**src/rtl/gpio_pkg.sv**
```systemverilog
`default_nettype none
// ============================================================================
// Module      : gpio_pkg
// Description : Shared types and default sizes for the GPIO responder slice.
// Revision    : 1.0 - initial release
// ============================================================================
package gpio_pkg;

    typedef enum logic {
        IDLE,
        SETTLING
    } dbnc_state_t;

    localparam int GPIO_WIDTH           = 32;
    localparam int GPIO_SYNC_STAGES     = 2;
    localparam int GPIO_DEBOUNCE_CYCLES = 4;

endpackage : gpio_pkg
`default_nettype wire

```
**src/rtl/gpio_responder_if.sv**
```systemverilog
`default_nettype none
// ============================================================================
// Module      : gpio_responder_if
// Description : CPU-side strobe/data bundle between control unit and GPIO.
// Revision    : 1.0 - initial release
// ============================================================================
interface gpio_responder_if #(
    parameter int WIDTH = 32
);
    logic             gpio_out_en;
    logic [WIDTH-1:0] gpio_wdata;
    logic             gpio_in_en;
    logic [WIDTH-1:0] gpio_rdata;
    logic             gpio_rvalid;

    modport master (
        output gpio_out_en,
        output gpio_wdata,
        output gpio_in_en,
        input  gpio_rdata,
        input  gpio_rvalid
    );

    modport slave (
        input  gpio_out_en,
        input  gpio_wdata,
        input  gpio_in_en,
        output gpio_rdata,
        output gpio_rvalid
    );
endinterface : gpio_responder_if
`default_nettype wire

```
**src/rtl/gpio_debounce.sv**
```systemverilog
`default_nettype none
// ============================================================================
// Module      : gpio_debounce
// Description : Per-word debounce FSM; commits a candidate after it has been
//               stable for DEBOUNCE_CYCLES consecutive cycles.
// Revision    : 1.0 - initial release
// ============================================================================
module gpio_debounce
    import gpio_pkg::*;
#(
    parameter int WIDTH           = GPIO_WIDTH,
    parameter int DEBOUNCE_CYCLES = GPIO_DEBOUNCE_CYCLES
) (
    input  wire logic             clk,
    input  wire logic             rst,
    input  wire logic [WIDTH-1:0] sync_q,
    output logic      [WIDTH-1:0] stable,
    output logic                  changed_pulse
);

    localparam int             CNT_W    = $clog2(DEBOUNCE_CYCLES) + 1;
    localparam logic [CNT_W-1:0] CNT_LAST = CNT_W'(DEBOUNCE_CYCLES - 1);

    logic [WIDTH-1:0] r_cand;
    logic [CNT_W-1:0] r_cnt;
    dbnc_state_t      r_state;
    logic             w_commit;

    assign w_commit      = (r_state == SETTLING) && (sync_q == r_cand) && (r_cnt == CNT_LAST);
    // High in the cycle before the edge on which stable takes a new value.
    assign changed_pulse = w_commit && (r_cand != stable);

    always_ff @(posedge clk or negedge rst) begin
        if (!rst) begin
            r_cand  <= '0;
            r_cnt   <= '0;
            stable  <= '0;
            r_state <= IDLE;
        end else if (sync_q != r_cand) begin
            r_cand  <= sync_q;
            r_cnt   <= '0;
            r_state <= SETTLING;
        end else if (r_state == SETTLING) begin
            if (r_cnt == CNT_LAST) begin
                stable  <= r_cand;
                r_state <= IDLE;
            end else begin
                r_cnt <= r_cnt + 1'b1;
            end
        end
    end

endmodule : gpio_debounce
`default_nettype wire

```
**src/rtl/gpio_responder.sv**
```systemverilog
`default_nettype none
// ============================================================================
// Module      : gpio_responder
// Description : GPIO output register, synchronised/debounced input read-back
//               and sticky change flag. GPIO_LOOPBACK_EN feeds pins_out into
//               the synchroniser for self-test.
// Revision    : 1.0 - initial release
// ============================================================================
module gpio_responder
    import gpio_pkg::*;
#(
    parameter int WIDTH           = GPIO_WIDTH,
    parameter int SYNC_STAGES     = GPIO_SYNC_STAGES,
    parameter int DEBOUNCE_CYCLES = GPIO_DEBOUNCE_CYCLES
) (
    input  wire logic             clk,
    input  wire logic             rst,
    gpio_responder_if.slave       bus,
    input  wire logic [WIDTH-1:0] pins_in,
    output logic      [WIDTH-1:0] pins_out,
    output logic                  change_irq
);

    logic [SYNC_STAGES-1:0][WIDTH-1:0] r_sync;
    logic [WIDTH-1:0]                  w_sync_d;
    logic [WIDTH-1:0]                  w_sync_q;
    logic [WIDTH-1:0]                  w_stable;
    logic                              w_changed;

`ifdef GPIO_LOOPBACK_EN
    assign w_sync_d = pins_out;
`else
    assign w_sync_d = pins_in;
`endif

    assign w_sync_q = r_sync[SYNC_STAGES-1];

    always_ff @(posedge clk or negedge rst) begin
        if (!rst) begin
            r_sync <= '0;
        end else begin
            r_sync <= {r_sync[SYNC_STAGES-2:0], w_sync_d};
        end
    end

    always_ff @(posedge clk or negedge rst) begin
        if (!rst) begin
            pins_out <= '0;
        end else if (bus.gpio_out_en) begin
            pins_out <= bus.gpio_wdata;
        end
    end

    gpio_debounce #(
        .WIDTH           (WIDTH),
        .DEBOUNCE_CYCLES (DEBOUNCE_CYCLES)
    ) u_debounce (
        .clk           (clk),
        .rst           (rst),
        .sync_q        (w_sync_q),
        .stable        (w_stable),
        .changed_pulse (w_changed)
    );

    // A commit on the same edge as a read keeps the flag set.
    always_ff @(posedge clk or negedge rst) begin
        if (!rst) begin
            bus.gpio_rdata  <= '0;
            bus.gpio_rvalid <= 1'b0;
            change_irq      <= 1'b0;
        end else begin
            bus.gpio_rvalid <= bus.gpio_in_en;
            if (bus.gpio_in_en) begin
                bus.gpio_rdata <= w_stable;
            end
            if (w_changed) begin
                change_irq <= 1'b1;
            end else if (bus.gpio_in_en) begin
                change_irq <= 1'b0;
            end
        end
    end

endmodule : gpio_responder
`default_nettype wire

```
**src/flat_wrapper.sv**
```systemverilog
// flat-port wrapper written by rule: the top's interface ports become plain ports
module gpio_responder_flat import gpio_pkg::*;
#(
    parameter int WIDTH           = GPIO_WIDTH,
    parameter int SYNC_STAGES     = GPIO_SYNC_STAGES,
    parameter int DEBOUNCE_CYCLES = GPIO_DEBOUNCE_CYCLES
)
  (clk, rst, pins_in, pins_out, change_irq, bus_gpio_out_en, bus_gpio_wdata, bus_gpio_in_en, bus_gpio_rdata, bus_gpio_rvalid);
  gpio_responder_if #(.WIDTH(WIDTH)) bus_i ();
  input  wire logic clk;
  input  wire logic rst;
  input  wire logic [WIDTH-1:0] pins_in;
  output logic      [WIDTH-1:0] pins_out;
  output logic change_irq;
  input wire logic [$bits(bus_i.gpio_out_en)-1:0] bus_gpio_out_en;
  input wire logic [$bits(bus_i.gpio_wdata)-1:0] bus_gpio_wdata;
  input wire logic [$bits(bus_i.gpio_in_en)-1:0] bus_gpio_in_en;
  output wire logic [$bits(bus_i.gpio_rdata)-1:0] bus_gpio_rdata;
  output wire logic [$bits(bus_i.gpio_rvalid)-1:0] bus_gpio_rvalid;
  assign bus_i.gpio_out_en = bus_gpio_out_en;
  assign bus_i.gpio_wdata = bus_gpio_wdata;
  assign bus_i.gpio_in_en = bus_gpio_in_en;
  assign bus_gpio_rdata = bus_i.gpio_rdata;
  assign bus_gpio_rvalid = bus_i.gpio_rvalid;
  gpio_responder #(.WIDTH(WIDTH), .SYNC_STAGES(SYNC_STAGES), .DEBOUNCE_CYCLES(DEBOUNCE_CYCLES)) u_core (.clk(clk), .rst(rst), .bus(bus_i), .pins_in(pins_in), .pins_out(pins_out), .change_irq(change_irq));
endmodule
```
**config.mk**
```make
export PLATFORM = ihp-sg13g2
export DESIGN_NAME = gpio_responder_flat
export DESIGN_NICKNAME = d
export VERILOG_FILES = /design/src/rtl/gpio_pkg.sv /design/src/rtl/gpio_responder_if.sv /design/src/rtl/gpio_debounce.sv /design/src/rtl/gpio_responder.sv /design/src/flat_wrapper.sv
export SDC_FILE = /design/constraint.sdc
export NUM_CORES = 1
export LEC_CHECK = 0
export ABC_AREA = 1
export BUFFER_PORTS_ARGS = -buffer_cell sg13g2_buf_2
export CAP_MARGIN = 20
export CORE_MARGIN = 20
export CORE_UTILIZATION = 40
export DETAILED_ROUTE_END_ITERATION = 7
export PLACE_DENSITY_LB_ADDON = 0.1
export SKIP_CTS_REPAIR_TIMING = 1
export SLEW_MARGIN = 0
export SYNTH_ARGS = -nofsm -noshare
export SYNTH_HDL_FRONTEND = slang
export SYNTH_SLANG_ARGS = --single-unit
```
**constraint.sdc**
```tcl
create_clock -name clk -period 1.2 [get_ports clk]
set_clock_uncertainty 0.1 [all_clocks]
set_input_delay 0.18 -clock clk [delete_from_list [all_inputs] [get_ports clk]]
set_output_delay 0.18 -clock clk [all_outputs]
set_load 0.03 [all_outputs]
```
==> results of run 1 <==
[final cells by class]
cell class	instances	area [um^2]
flip-flops and latches	198	9710
multi-input cells	339	3920
clock inverters	6	32.7
clock buffers	49	1500
inverters	32	187
fillers	1849	16200
repair buffers	315	3580
[placed cells by master (no fill, tap or decap)]
cell / n
buf_1: 68
buf_16: 18
buf_2: 152
buf_8: 49
nor2_2: 17
and2_1: 1
xnor2_1: 50
nand2_1: 35
dfrbpq_1: 191
buf_4: 8
inv_4: 1
nand2_2: 76
nor2b_1: 5
nor3_2: 2
nand3_1: 35
dlygate4sd3_1: 69
nor2_1: 46
inv_1: 33
dfrbpq_2: 7
and3_1: 1
nand2b_1: 1
xor2_1: 6
mux2_1: 55
inv_2: 4
a21oi_1: 9
[power by group]
group / total, W / internal (W) / switching [W]
Sequential: 0.00918 / 0.00909 / 0.0000868
Combinational: 0.000915 / 0.000472 / 0.000442
Clock: 0.00590 / 0.00397 / 0.00193
Total: 0.0160 / 0.0135 / 0.00245
[flip-flops by register name, summed over array words and instances, names as in the netlist]
| signal | cells |
|---|---|
| u_core.r_sync | 32 |
| u_core.u_debounce.r_cnt | 3 |
| u_core.u_debounce.stable | 32 |
| u_core.pins_out | 32 |
| u_core.bus.gpio_rdata | 32 |
| u_core.u_debounce.r_state | 1 |
| u_core.change_irq | 1 |
| u_core.u_debounce.r_cand | 32 |
| u_core.bus.gpio_rvalid | 1 |
| u_core.w_sync_q | 32 |
[Yosys cell counts, types with 2 or more instances]
| cell | instances |
|---|---|
| buf_16 | 6 |
| xor2_1 | 6 |
| xnor2_1 | 50 |
| nor2_2 | 15 |
| buf_4 | 2 |
| dfrbpq_1 | 198 |
| inv_2 | 2 |
| nor2b_1 | 5 |
| nand2_1 | 40 |
| nand2_2 | 71 |
| inv_1 | 30 |
| mux2_1 | 55 |
| nor2_1 | 48 |
| buf_1 | 41 |
| buf_8 | 4 |
| nand3_1 | 35 |
| a21oi_1 | 9 |
[metal layers]
layer,part of all wire [%],track usage [%],vias to the layer above
Metal3,45,10.7,12
Metal2,55,14.7,2155
Metal5,0,0,-
Metal1,-,-,2761
Metal4,0.11,0,0
[critical path: stages, from the launching register on]
cell and delay, ns:
dfrbpq_2 0.20, xnor2_1 0.10, nand2_1 0.08, nor2_2 0.07
buf_1 0.09, nand2_2 0.07, nor2_2 0.06, nand3_1 0.10
buf_4 0.12, buf_8 0.09, nand2_2 0.04, nand2_2 0.05
[path summary, 6_finish.rpt]
kind | startpoint | to
min in group clk | bus_gpio_out_en | u_core.pins_out[25]$_DFFE_PN0P_
setup / recovery | u_core.w_sync_q[13]$_DFF_PN0_ | u_core.u_debounce.stable[12]$_DFFE_PN0P_
max in group asynchronous | rst | u_core.u_debounce.r_cnt[2]$_DFFE_PN0P_
setup reg to reg | u_core.w_sync_q[13]$_DFF_PN0_ | u_core.u_debounce.stable[12]$_DFFE_PN0P_
hold reg to reg | u_core.r_sync[28]$_DFF_PN0_ | u_core.w_sync_q[28]$_DFF_PN0_
hold / removal | rst | u_core.u_debounce.stable[16]$_DFFE_PN0P_
[per-stage QoR]
| stage | cells | power [W] | utilization [%] | TNS [ns] | hold WS, ns |
|---|---|---|---|---|---|
| after global placement | 806 | 0.0100 | 45.8 | -3.18 | 0.0839 |
| after CTS | 861 | 0.0160 | 50.2 | -3.89 | -0.233 |
| after floorplan | 622 | 0.00962 | - | 0 | 0.0836 |
| final | 939 | 0.0160 | 53.9 | -2.21 | 0.0520 |
| after detailed placement | 806 | 0.0100 | 45.8 | -3.55 | 0.0842 |
| after global routing | 939 | 0.0165 | 53.9 | -5.42 | 0.0327 |
[logic make-up (layout without fill, tap and decap cells)]
kind of cell,count (synthesis),count (layout)
AOI/OAI and AO/OA,9,9
xor gates and xnor gates,56,56
buffers and inverters,85,402
DFF,198,198
muxes,55,55
and+or+nand+nor,219,219
==> impl_metrics.toml, run 1 <==
[global_routing]
grt_max_degree = 17
grt_pass1_wl_um = 37000
grt_overflow_total = 0
grt_usage_pct = 6.24
grt_pass1_vias = 5405
antenna_found_initial = 0

[clock_network]
clkTransAtPathRegs_ns = 0.03
cts_sinks = 198
clock_path_buffers = 3
clock-root-buffer = "buf_8"
cts_tree = "built"
clkLatencyLatePin_ns = 0.37
htreeDepth = 5
cts_made_buffers = 49

[floorplan]
dieArea_um2 = 53000
rows = 49
core-area_um2 = 35100
ios = 134
fp.dieH_um = 230
start_util_pct = 41.2
taps = 0
die_w_um = 230

[sta]
finalSetupViolCount = 36
drv_fanout = 1
max_slew_margin_pct = 91.1
post-route-period-util_pct = 107
slew_viol_final = 0
hold_viol_final = 0
fin_crit_ns = 1.28
rsz0062_at_grt = "yes"
fmax_ghz = 0.782
worst_pin_slew_ns = 0.224
finalWorstSetupSlack_ns = -0.0783

[place]
post_dp_cell_area_um2 = 16100
hpwl_um = 18900
globalplace.congestion = 0.577
dp_worst_setup_slack_ns = -0.141
portBuffers = 133

[layout]
final_cell_area_um2 = 18900
drive_gt1_share_pct = 35.6
syn2layout_area_growth_pct = 31.0
nets = 1003
n_antenna_cell = 0

[worst_setup_path]
end_kind = "flip-flop"
reg2reg_slack_ns = -0.08
startpoint_type = "flip-flop"
crit_arrival_ns = 1.43
cp_data_required_time_ns = 1.35
ff2ff_path_depth = 11
crit_type = "flip-flop to flip-flop"
path_max_fanout = 8

[logic_synthesis]
synth-xor-area-share_pct = 5.62
synth_comb_area_leader = "simple AND/OR/NAND/NOR gates"
synth_nets = 690
synth_top_area_share_pct = 67.1
ys.flop_type = "dfrbpq_1"
synth_cells = 622
synth-compound-area-share_pct = 0.565
synth.largest_area_cell = "dfrbpq_1"
yosys-top-cells-area = "dfrbpq_1 (67%), mux2_1 (6.9%), nand2_2 (5.3%)"
synthMuxAreaShare_pct = 6.90
synthSimpleGateAreaFrac_pct = 13.8
synth.avg_cell_area_um2 = 23.2
yosysWarningCount = 1
synth_seq_cells = 198
synthesis.area_um2 = 14500
synth_cell_type_count = 22
ys_seq_area_share_pct = 67.1

[route]
antenna_left = 0
metal4_length_um = 28
via_count = 4928
metal2Wirelength_um = 13600
drt_iter0_markers = 111
wl_per_cell_um = 26.3
metal3_length_um = 11100
drc_errors = 0
vias_per_cell = 5.25
dr.pass1.iters = 4
drt-total-wl_um = 24700

[outcome]
violations = "fanout limit, setup timing"
status = "finished with violations"

[worst_hold_path]
worstHoldPathType = "primary input to async pin"

[pwr]
peakVddDrop_mv = 36.7
leakagePower_nw = 1170
power_density_nw_per_um2 = 844

[run]
drv_cap = 0
(Power assumes the default switching activity.)
==> inputs of run 2 (changes only) <==
--- a/config.mk
+++ b/config.mk
@@ -6,11 +6,10 @@
 export NUM_CORES = 1
 export LEC_CHECK = 0
 export ABC_AREA = 1
-export BUFFER_PORTS_ARGS = -buffer_cell sg13g2_buf_2
-export CAP_MARGIN = 20
 export CORE_MARGIN = 20
 export CORE_UTILIZATION = 40
 export DETAILED_ROUTE_END_ITERATION = 7
+export DONT_BUFFER_PORTS = 1
 export PLACE_DENSITY_LB_ADDON = 0.1
 export SKIP_CTS_REPAIR_TIMING = 1
 export SLEW_MARGIN = 0
==> impl_metrics.toml, run 2 (synthesis gave the netlist of run 1 again) <==
[outcome]
status = "finished with violations"
violations = "hold timing, fanout limit, setup timing"

[layout]
syn2layout_area_growth_pct = 22.0
final_common_cell = "dfrbpq_1"
drive_gt1_share_pct = 22.1
nets = 844
layout.cells.most_common_list = "dfrbpq_1 (192), dlygate4sd3_1 (98), nand2_2 (76), mux2_1 (55), xnor2_1 (50)"
n_antenna_cell = 0

[sta]
worst_pin_slew_ns = 0.429
max_slew_margin_pct = 82.9
slew_viol_final = 0
hold_viol_final = 130
finalSetupViolCount = 34
fin_crit_ns = 1.29
fmax_ghz = 0.777
post-route-period-util_pct = 107
drv_fanout = 3
rsz0062_at_grt = "yes"
finalWorstSetupSlack_ns = -0.0873
hold-worst-slack_ns = -0.139

[route]
wl_per_cell_um = 30.4
drt_iter0_markers = 121
drc_errors = 0
antenna_left = 0
dr.pass1.iters = 5
vias_per_cell = 5.64
metal3_length_um = 10600
metal4_length_um = 74
via_count = 4400
drt-total-wl_um = 23700
metal2Wirelength_um = 13000

[place]
hpwl_um = 15700
globalplace.congestion = 0.582
portBuffers = 0
dp_worst_setup_slack_ns = -0.133

[worst_setup_path]
critPathMaxStageDelay_ns = 0.19
cp_data_required_time_ns = 1.35
cp_common_cell = "nand2_2"
crit_type = "flip-flop to flip-flop"
startpoint_type = "flip-flop"
path_max_fanout = 6
cp_top_family = "simple AND/OR/NAND/NOR gates"
end_kind = "flip-flop"
crit_arrival_ns = 1.44
slowest_stage = "dfrbpq_2"
cp_cell_sequence = "xnor2_1, nand2_1, nor2_2, nand2_2, inv_1, nand2_2, nor2_2, buf_8, buf_2, nand3_1, nand2_2"
path_buf_inv = 3

[floorplan]
rows = 49
die_w_um = 230
core-area_um2 = 35100
start_util_pct = 41.2
fp.dieH_um = 230
taps = 0
ios = 134
dieArea_um2 = 53000

[clock_network]
clock-root-buffer = "buf_8"
clkLatencyLatePin_ns = 0.37
clock_path_buffers = 3
cts_made_buffers = 49
cts_sinks = 198
clkTransAtPathRegs_ns = 0.03
cts_tree = "built"
htreeDepth = 5

[pwr]
leakagePower_nw = 1250
power_density_nw_per_um2 = 897
p_total_w = 0.0158
peakVddDrop_mv = 14.1

[global_routing]
antenna_found_initial = 0
grt_pass1_vias = 4641
grt_usage_pct = 5.74
grt_max_degree = 199
grt_overflow_total = 0
grt_pass1_wl_um = 33800

[worst_hold_path]
worstHoldPathType = "primary input to async pin"

[run]
drv_cap = 0
==> run 2: worst paths after layout <==
kind / start / endpoint / slack [ns] / cells after the start
setup / recovery: u_core.w_sync_q[2]$_DFF_PN0_ / u_core.u_debounce.stable[28]$_DFFE_PN0P_ / -0.09 / 11
hold / removal: rst / u_core.pins_out[27]$_DFFE_PN0P_ / -0.14 / 0
setup reg to reg: u_core.w_sync_q[2]$_DFF_PN0_ / u_core.u_debounce.stable[28]$_DFFE_PN0P_ / -0.09 / 11
hold reg to reg: u_core.r_sync[2]$_DFF_PN0_ / u_core.w_sync_q[2]$_DFF_PN0_ / 0.09 / 0
max in group asynchronous: rst / u_core.pins_out[12]$_DFFE_PN0P_ / 0.38 / 1
min in group clk: u_core.r_sync[2]$_DFF_PN0_ / u_core.w_sync_q[2]$_DFF_PN0_ / 0.09 / 0
==> run 2: stage by stage <==
step                      setup TNS (ns)  hold WS (ns)  cells  area (um^2)  util, %
final                              -2.14        -0.139    780        17600     50.2
after global routing               -6.09       0.00318    780        17600     50.2
after CTS                          -3.86        -0.297    677        15900     45.1
after detailed placement           -3.26        0.0842    622        14300     40.8
after global placement             -2.79        0.0852    622        14300     40.8
after floorplan                        0        0.0836    622        14500        -
==> run 2: power breakdown <==
group / internal [W] / switching, W / total (W)
combinational: 0.000409 / 0.000176 / 0.000585
sequential: 0.00909 / 0.000228 / 0.00932
clock: 0.00397 / 0.00196 / 0.00593
total: 0.0135 / 0.00236 / 0.0158
==> run 2: area by class of cell <==
| cell class | count | area [um^2] |
|---|---|---|
| clock inverters | 6 | 32.7 |
| repair buffers | 156 | 2290 |
| fillers | 1857 | 17500 |
| multi-input cells | 339 | 3920 |
| clock buffers | 49 | 1500 |
| flip-flops and latches | 198 | 9710 |
| inverters | 32 | 185 |
==> run 2: worst register-to-register path, stage delays in order (launching register included) <==
cell and delay (ns):
dfrbpq_2 0.19, xnor2_1 0.09, nand2_1 0.08, nor2_2 0.11, nand2_2 0.07, inv_1 0.04
nand2_2 0.05, nor2_2 0.10, buf_8 0.12, buf_2 0.10, nand3_1 0.09, nand2_2 0.04
==> run 2: routing by layer <==
metal,global-route usage [%],vias up,part of all wire (%)
Metal5,0,-,0
Metal4,0,0,0.31
Metal3,9.89,9,45
Metal2,13.4,1977,55
Metal1,-,2414,-
==> inputs of run 3 (changes only) <==
--- a/config.mk
+++ b/config.mk
@@ -6,7 +6,7 @@
 export NUM_CORES = 1
 export LEC_CHECK = 0
 export ABC_AREA = 1
-export CORE_MARGIN = 20
+export CORE_MARGIN = 30
 export CORE_UTILIZATION = 40
 export DETAILED_ROUTE_END_ITERATION = 7
 export DONT_BUFFER_PORTS = 1
==> impl_metrics.toml, run 3 (synthesis gave the netlist of run 1 again) <==
[worst_setup_path]
critPathMaxStageDelay_ns = 0.19
crit_arrival_ns = 1.43
slowest_stage = "dfrbpq_2"
ff2ff_path_depth = 11
reg2reg_slack_ns = -0.08
crit_type = "flip-flop to flip-flop"
cp_cell_sequence = "xnor2_1, nand2_2, nor2_2, nand2_2, inv_2, nand2_2, nor2_2, buf_8, buf_16, nand3_1, nand2_2"
startpoint = "u_core.u_debounce.r_cand[2]$_DFFE_PN0P_"
worstReg2RegEnd = "u_core.u_debounce.stable[18]$_DFFE_PN0P_"
cp_common_cell = "nand2_2"
startpoint_type = "flip-flop"
path_max_fanout = 6
cp-endpoint = "u_core.u_debounce.stable[18]$_DFFE_PN0P_"
end_kind = "flip-flop"
worstReg2RegStart = "u_core.u_debounce.r_cand[2]$_DFFE_PN0P_"
cp_data_required_time_ns = 1.35

[clock_network]
clkLatencyLatePin_ns = 0.38
clock_path_buffers = 3
cts_tree = "built"
clock-root-buffer = "buf_8"
cts_sinks = 198
htreeDepth = 5
clkTransAtPathRegs_ns = 0.03
cts_made_buffers = 49

[sta]
worst_pin_slew_ns = 0.198
post-route-period-util_pct = 107
fmax_ghz = 0.782
finalSetupViolCount = 35
hold-worst-slack_ns = -0.145
drv_fanout = 2
fin_crit_ns = 1.28
finalWorstSetupSlack_ns = -0.0787
slew_viol_final = 0
hold_viol_final = 192
max_slew_margin_pct = 92.1
rsz0062_at_grt = "yes"

[route]
wl_per_cell_um = 32.4
drc_errors = 0
drt-total-wl_um = 25300
metal3_length_um = 11900
vias_per_cell = 5.71
metal4_length_um = 52
via_count = 4460
drt_iter0_markers = 137
dr.pass1.iters = 4
metal2Wirelength_um = 13300
antenna_left = 0

[outcome]
violations = "hold timing, fanout limit, setup timing"
status = "finished with violations"

[global_routing]
grt_pass1_wl_um = 35400
grt_pass1_vias = 4623
grt_max_degree = 199
grt_overflow_total = 0
antenna_found_initial = 0
grt_usage_pct = 5.13

[pwr]
p_clk_share_pct = 37.4
p_sw_share_pct = 14.9
p_total_w = 0.0158
leakagePower_nw = 1290
p_switching_w = 0.00237
p_seq_share_pct = 58.9
power_density_nw_per_um2 = 888
pwr-share-comb_pct = 3.7
p_int_w = 0.0135
peakVddDrop_mv = 10.8

[layout]
syn2layout_area_growth_pct = 23.3
drive_gt1_share_pct = 23.9
fill_cells = 1886
layout.cells.most_common_list = "dfrbpq_1 (187), dlygate4sd3_1 (98), nand2_2 (81), mux2_1 (55), xnor2_1 (50)"
multiInputGateArea_um2 = 3940
final-seq-area_um2 = 9720
final_common_cell = "dfrbpq_1"
n_antenna_cell = 0
nets = 845

[floorplan]
start_util_pct = 40.3
core-area_um2 = 35800
taps = 0
dieArea_um2 = 62600
die_w_um = 250
ios = 134
fp.dieH_um = 250
rows = 50

[place]
portBuffers = 0
hpwl_um = 17100
globalplace.congestion = 0.572

[worst_hold_path]
worstHoldPathType = "primary input to async pin"

[run]
drv_cap = 0
## run 3: critical path, delay by kind of cell, from the launching register on
family | cells | cell delay [ns]
flip-flops | 1 | 0.19
buffers and inverters | 3 | 0.24
AND/OR/NAND/NOR | 7 | 0.53
XOR/XNOR | 1 | 0.10
## run 3: how the worst min path moves through the flow
stage,end,slack (ns),cells past startpoint
finish,u_core.pins_out[9]$_DFFE_PN0P_,-0.15,0
global route,u_core.pins_out[9]$_DFFE_PN0P_,0.005,0
CTS,u_core.r_sync[8]$_DFF_PN0_,-0.29,0
detailed placement,u_core.w_sync_q[18]$_DFF_PN0_,0.08,0
global placement,u_core.w_sync_q[2]$_DFF_PN0_,0.08,0
floorplan,u_core.w_sync_q[0]$_DFF_PN0_,0.08,0
## run 3: per-layer routing
layer	vias to the layer above	global-route usage [%]	part of all wire [%]
Metal3	20	9.17	47
Metal4	0	0	0.21
Metal2	2021	11.5	53
Metal1	2419	-	-
Metal5	-	0	0
## run 3: final cells by class
cell class	count	share of cell area (%)
flip-flops and latches	198	54.5
clock buffers	49	8.44
repair buffers	157	13.7
multi-input cells	339	22.1
clock inverters	6	0.183
inverters	32	1.10
## run 3: power groups by stage
stage	registers, W	clock network (W)	logic [W]
3_3_place_gp	0.00939	0	0.000298
4_1_cts	0.00933	0.00602	0.000300
2_1_floorplan	0.00936	0	0.000263
6_report	0.00933	0.00592	0.000592
3_5_place_dp	0.00939	0	0.000307
5_1_grt	0.00936	0.00629	0.000639
## run 3: per-stage QoR
step	instances	setup WS, ns	TNS [ns]	instance area (um^2)	util [%]
after global placement	624	-0.122	-3.47	14300	39.9
final	781	-0.0787	-2.02	17800	49.8
after detailed placement	624	-0.159	-4.36	14300	39.9
after CTS	679	-0.176	-5.05	15800	44.2
after global routing	781	-0.170	-5.18	17800	49.8
after floorplan	622	0.0796	0	14500	-
